$ cat config.mk
export PLATFORM = ihp-sg13g2
export DESIGN_NAME = hazard_stall_ctrl
export DESIGN_NICKNAME = d
export VERILOG_FILES = /design/src/rtl/hazard_stall_ctrl.sv
export SDC_FILE = /design/constraint.sdc
export NUM_CORES = 1
export LEC_CHECK = 0
export ABC_AREA = 1
export BUFFER_PORTS_ARGS = -buffer_cell sg13g2_buf_2
export CAP_MARGIN = 20
export CORE_ASPECT_RATIO = 0.75
export CORE_UTILIZATION = 30
export CTS_CLUSTER_DIAMETER = 40
export DETAILED_ROUTE_END_ITERATION = 10
export GPL_ROUTABILITY_DRIVEN = 0
export PLACE_DENSITY_LB_ADDON = 0.15
export SYNTH_ARGS = -nofsm -noshare
export SYNTH_HDL_FRONTEND = slang
export SYNTH_SLANG_ARGS = --single-unit
$ cat constraint.sdc
create_clock -name clk -period 1.7 [get_ports clk]
set_input_delay 0.51 -clock clk [delete_from_list [all_inputs] [get_ports clk]]
set_output_delay 0.51 -clock clk [all_outputs]
set_load 0.02 [all_outputs]
$ cat src/rtl/hazard_stall_ctrl.sv
// hazard_stall_ctrl
//   Load-use hazard and stall controller for a classic five-stage pipeline.
//   Detects a dependency between the instruction in ID and a load in EX, and
//   holds PC and IF/ID while feeding LOAD_LAT bubbles into ID/EX. A resolved
//   branch flushes IF/ID and cancels any pending stall. A memory stall
//   (mem_busy) freezes everything, including this controller's own state.
//
// Handshake semantics: branch_taken is a level that upstream holds until it
//   is accepted. It is accepted on any edge where mem_busy is low. mem_busy
//   is a level; while high, no control output asserts and no state advances.
//
// Ports
//   clk, rst_n                  clock, asynchronous active-low reset
//   if_id_rs, if_id_rt          source specifiers of the instruction in ID
//   if_id_use_rs, if_id_use_rt  ID instruction really reads rs / rt
//   id_ex_rt                    destination of the instruction in EX
//   id_ex_mem_read              EX instruction is a load
//   id_ex_valid                 EX slot holds a real instruction
//   branch_taken                redirect resolved this cycle
//   mem_busy                    data memory not ready; whole pipe frozen
//   perf_clr                    synchronous clear of stall_count
//   pc_write, if_id_write       PC and IF/ID load enables
//   id_ex_bubble                insert a NOP into ID/EX
//   if_id_flush                 clear IF/ID to a NOP
//   stall_active                FSM is in LOAD_STALL (state debug view)
//   stall_count                 saturating count of non-frozen bubble cycles
module hazard_stall_ctrl #(
  parameter int unsigned REG_W       = 5,
  parameter int unsigned LOAD_LAT    = 2,
  parameter int unsigned CNT_W       = 16,
  parameter bit          ZERO_EXEMPT = 1'b1
) (
  input  logic             clk,
  input  logic             rst_n,
  input  logic [REG_W-1:0] if_id_rs,
  input  logic [REG_W-1:0] if_id_rt,
  input  logic             if_id_use_rs,
  input  logic             if_id_use_rt,
  input  logic [REG_W-1:0] id_ex_rt,
  input  logic             id_ex_mem_read,
  input  logic             id_ex_valid,
  input  logic             branch_taken,
  input  logic             mem_busy,
  input  logic             perf_clr,
  output logic             pc_write,
  output logic             if_id_write,
  output logic             id_ex_bubble,
  output logic             if_id_flush,
  output logic             stall_active,
  output logic [CNT_W-1:0] stall_count
);

  typedef enum logic {
    IDLE       = 1'b0,
    LOAD_STALL = 1'b1
  } state_e;

  // The hazard cycle itself is the first bubble, so LOAD_STALL only has to
  // cover the remaining LOAD_LAT-1 cycles.
  localparam logic [2:0] REM_INIT = 3'(LOAD_LAT - 1);

  state_e           state_q, state_d;
  logic [2:0]       rem_q, rem_d;
  logic [CNT_W-1:0] cnt_q, cnt_d;

  logic hazard;
  logic rt_exempt;
  logic rs_match;
  logic rt_match;

  // Control outputs before the reset override.
  logic pc_write_c;
  logic if_id_write_c;
  logic id_ex_bubble_c;
  logic if_id_flush_c;

  assign rt_exempt = ZERO_EXEMPT && (id_ex_rt == '0);
  assign rs_match  = if_id_use_rs && (id_ex_rt == if_id_rs);
  assign rt_match  = if_id_use_rt && (id_ex_rt == if_id_rt);
  assign hazard    = id_ex_valid && id_ex_mem_read && !rt_exempt && (rs_match || rt_match);

  // Next state and outputs, priority: mem_busy, branch_taken, LOAD_STALL, hazard.
  always_comb begin
    state_d        = state_q;
    rem_d          = rem_q;
    pc_write_c     = 1'b1;
    if_id_write_c  = 1'b1;
    id_ex_bubble_c = 1'b0;
    if_id_flush_c  = 1'b0;

    if (mem_busy) begin
      pc_write_c    = 1'b0;
      if_id_write_c = 1'b0;
    end else if (branch_taken) begin
      id_ex_bubble_c = 1'b1;
      if_id_flush_c  = 1'b1;
      state_d        = IDLE;
      rem_d          = 3'd0;
    end else if (state_q == LOAD_STALL) begin
      // EX contents are ignored here: the stall length was fixed on entry.
      pc_write_c     = 1'b0;
      if_id_write_c  = 1'b0;
      id_ex_bubble_c = 1'b1;
      rem_d          = rem_q - 3'd1;
      if (rem_q == 3'd1) begin
        state_d = IDLE;
      end
    end else if (hazard) begin
      pc_write_c     = 1'b0;
      if_id_write_c  = 1'b0;
      id_ex_bubble_c = 1'b1;
      if (LOAD_LAT > 1) begin
        state_d = LOAD_STALL;
        rem_d   = REM_INIT;
      end
    end
  end

  // While reset is held the pipe must not advance and ID/EX must see NOPs,
  // independent of the clock, so the override is combinational on rst_n.
  always_comb begin
    if (!rst_n) begin
      pc_write     = 1'b0;
      if_id_write  = 1'b0;
      id_ex_bubble = 1'b1;
      if_id_flush  = 1'b0;
    end else begin
      pc_write     = pc_write_c;
      if_id_write  = if_id_write_c;
      id_ex_bubble = id_ex_bubble_c;
      if_id_flush  = if_id_flush_c;
    end
  end

  // Clear wins over increment; the count saturates rather than wrapping.
  always_comb begin
    cnt_d = cnt_q;
    if (perf_clr) begin
      cnt_d = '0;
    end else if (id_ex_bubble_c && !mem_busy && (cnt_q != {CNT_W{1'b1}})) begin
      cnt_d = cnt_q + {{(CNT_W-1){1'b0}}, 1'b1};
    end
  end

  always_ff @(posedge clk or negedge rst_n) begin
    if (!rst_n) begin
      state_q <= IDLE;
      rem_q   <= 3'd0;
      cnt_q   <= '0;
    end else begin
      state_q <= state_d;
      rem_q   <= rem_d;
      cnt_q   <= cnt_d;
    end
  end

  assign stall_active = (state_q == LOAD_STALL);
  assign stall_count  = cnt_q;

endmodule

==> results.sh <==
export IMPL_status="finished with violations"
export IMPL_violations="negative setup slack"
export IMPL_worst_pin_slew_ns=0.2281
export IMPL_ios=45
export IMPL_synth_common_cells="nand2_1, nor2_1, inv_1"
export IMPL_maxCapViolCount=0
export IMPL_synth_main_ff_cell="dfrbpq_1"
export IMPL_synth_top_cells_by_area="dfrbpq_1, nand2_1, nor2_1"
export IMPL_root_buffer="buf_4"
export IMPL_antenna_cells=0
export IMPL_grt_pass1_wl_um=8654
export IMPL_cts_path_max_buffers=2
export IMPL_first_global_vias=1442
export IMPL_synth_nets=215
export IMPL_clock_sinks=20
export IMPL_arrival_ns=1.34
export IMPL_fp_dieW_um=138.5
export IMPL_drive_above_1_share=0.2689
export IMPL_final_cells=264
export IMPL_hpwl_um=4310
export IMPL_via_per_inst=5.152
export IMPL_final_hold_viol_count=0
export IMPL_power_density_mw_per_mm2=318.9
export IMPL_clk_latency_ns=0.19
export IMPL_cp_data_required_time_ns=1.19
export IMPL_grt_use_total=0.04982
export IMPL_crit_type="primary input to primary output"
export IMPL_peakVddDrop_v=0.002664
export IMPL_period_share=1.087
export IMPL_overflow=0
export IMPL_cp_start_kind="primary input"
export IMPL_die_area_mm2=0.01560
export IMPL_syn_area_per_cell_um2=12.62
export IMPL_drv_slew=0
export IMPL_fmax_mhz=541.1
export IMPL_drt_total_wl_um=5371
export IMPL_rsz0062_at_grt="true"
export IMPL_finalPower_mw=1.036
export IMPL_placed_cells=258
export IMPL_antenna_found_initial=0
export IMPL_taps=0
export IMPL_cts_tree="built"
export IMPL_grt_max_degree=9
export IMPL_rows=20
export IMPL_setup_viol=3
export IMPL_yosys_area_top_type_share=0.4063
export IMPL_yosys_area_top_type="dfrbpq_1"
export IMPL_slew_headroom=0.9090
export IMPL_postCtsHoldBufs=0
export IMPL_p_leak_nw=297.8
export IMPL_period_needed_ns=1.848
export IMPL_num_vias=1360
export IMPL_dr_pass1_iters=4
export IMPL_synth_cell_types=22
export IMPL_area_growth_syn_to_layout_pct=34.76
export IMPL_clk_pin_slew_ns=0.04
export IMPL_cts_buffers=5
export IMPL_skew_ns=0.003321
export IMPL_synth_sequential_area_ratio=0.4063
export IMPL_drv_fanout=0
export IMPL_whs_ns=0.3053
export IMPL_hold_class="register to register"
export IMPL_numPortBuffers=44
export IMPL_wl_per_cell_um=20.34
export IMPL_core_mm2=0.007802
export IMPL_synth_most_common_cell="nand2_1"
export IMPL_yosysWarningCount=1
export IMPL_ys_ff_latch=20
export IMPL_drt_iter0_markers=54
export IMPL_end_kind="primary output"
export IMPL_worst_slack_ns=-0.1483
export IMPL_synthCells=191
export IMPL_crit_fanout=3
export IMPL_post_place_ws_ns=-0.2342
export IMPL_drc=0
export IMPL_netlist_area_mm2=0.002411
export IMPL_die_h_um=112.6
export IMPL_finalSetupTns_ns=-0.3538
export IMPL_final_antenna_net_count=0
export IMPL_initial_core_util=0.3091
export IMPL_fin_nets=290
export IMPL_htree_num_levels=2
==> critical path, stage by stage <==
cell	delay, ns
buf_16	0.06
xnor2_1	0.09
o21ai_1	0.07
nor4_1	0.14
nand2_1	0.08
nand2_1	0.05
nand2_2	0.05
nand2_2	0.05
nor2_2	0.04
nor2_2	0.06
inv_2	0.04
nand2_2	0.04
buf_8	0.08
==> routing by layer <==
metal / track usage / vias to the layer above / wire length (µm)
Metal1: - / 782 / -
Metal2: 0.1203 / 573 / 2912
Metal3: 0.08397 / 5 / 2439
Metal4: 0 / 0 / 19
Metal5: 0 / - / 0
==> path summary, 6_finish.rpt <==
kind / startpoint / end / slack, ns / depth (start not counted)
worst min register to register: stall_count[15]$_DFFE_PN0P_ / stall_count[15]$_DFFE_PN0P_ / 0.31 / 2
worst min-delay path: stall_count[15]$_DFFE_PN0P_ / stall_count[15]$_DFFE_PN0P_ / 0.31 / 2
max in group asynchronous: rst_n / stall_count[5]$_DFFE_PN0P_ / 0.72 / 3
worst max-delay path: if_id_rs[2] / id_ex_bubble / -0.15 / 13
min in group asynchronous: rst_n / stall_active$_DFFE_PN0N_ / 0.55 / 1
worst max register to register: stall_count[1]$_DFFE_PN0P_ / stall_count[11]$_DFFE_PN0P_ / 0.15 / 13
==> sequential cells by signal (all words and copies together) (netlist names) <==
signal	flops
stall_active	1
stall_count	16
rem_q	3
==> placed cells by master (no fill, tap or decap), types with 6 or more instances in the layout <==
cell,instances
nand2_1,40
buf_8,7
nor2_1,24
nand2_2,6
buf_2,40
buf_4,6
buf_1,25
nor2b_1,7
inv_1,21
nand3_1,19
dfrbpq_1,18
nor3_1,15
==> cell families (layout without fill, tap and decap cells) <==
kind of cell / count (synthesis) / in the layout / share of synthesized area
compound gates: 9 / 9 / 0.03536
buf+inv: 28 / 101 / 0.07148
xor+xnor: 6 / 6 / 0.03612
flops: 20 / 20 / 0.4063
simple gates: 128 / 128 / 0.4507
==> repair_timing <==
| action | in CTS | in global routing |
|---|---|---|
| cloned | 0 | 0 |
| endpoints found under the setup margin | 3 | 18 |
| setup buffers | 1 | 1 |
| pin swaps | 7 | 9 |
| gates resized for setup | 10 | 9 |
==> metrics by stage <==
stage / util / instance area, µm²
floorplan: - / 2417
global placement: 0.3853 / 3006
detailed placement: 0.3853 / 3006
CTS: 0.4086 / 3188
global route: 0.4165 / 3250
finish: 0.4165 / 3250
==> power breakdown <==
| part | internal (mW) | switching [mW] | total (mW) |
|---|---|---|---|
| Sequential | 0.659 | 0.00938 | 0.668 |
| Combinational | 0.0766 | 0.0741 | 0.151 |
| Clock | 0.108 | 0.109 | 0.217 |
==> layout make-up <==
class,instances,area (µm²)
Inverter,22,121.6
Clock buffer,5,72.58
Sequential cell,20,983.4
Timing Repair Buffer,74,769.3
Fill cell,511,4552
Multi-Input combinational cell,143,1303
Power figures use the tool's default switching activity.
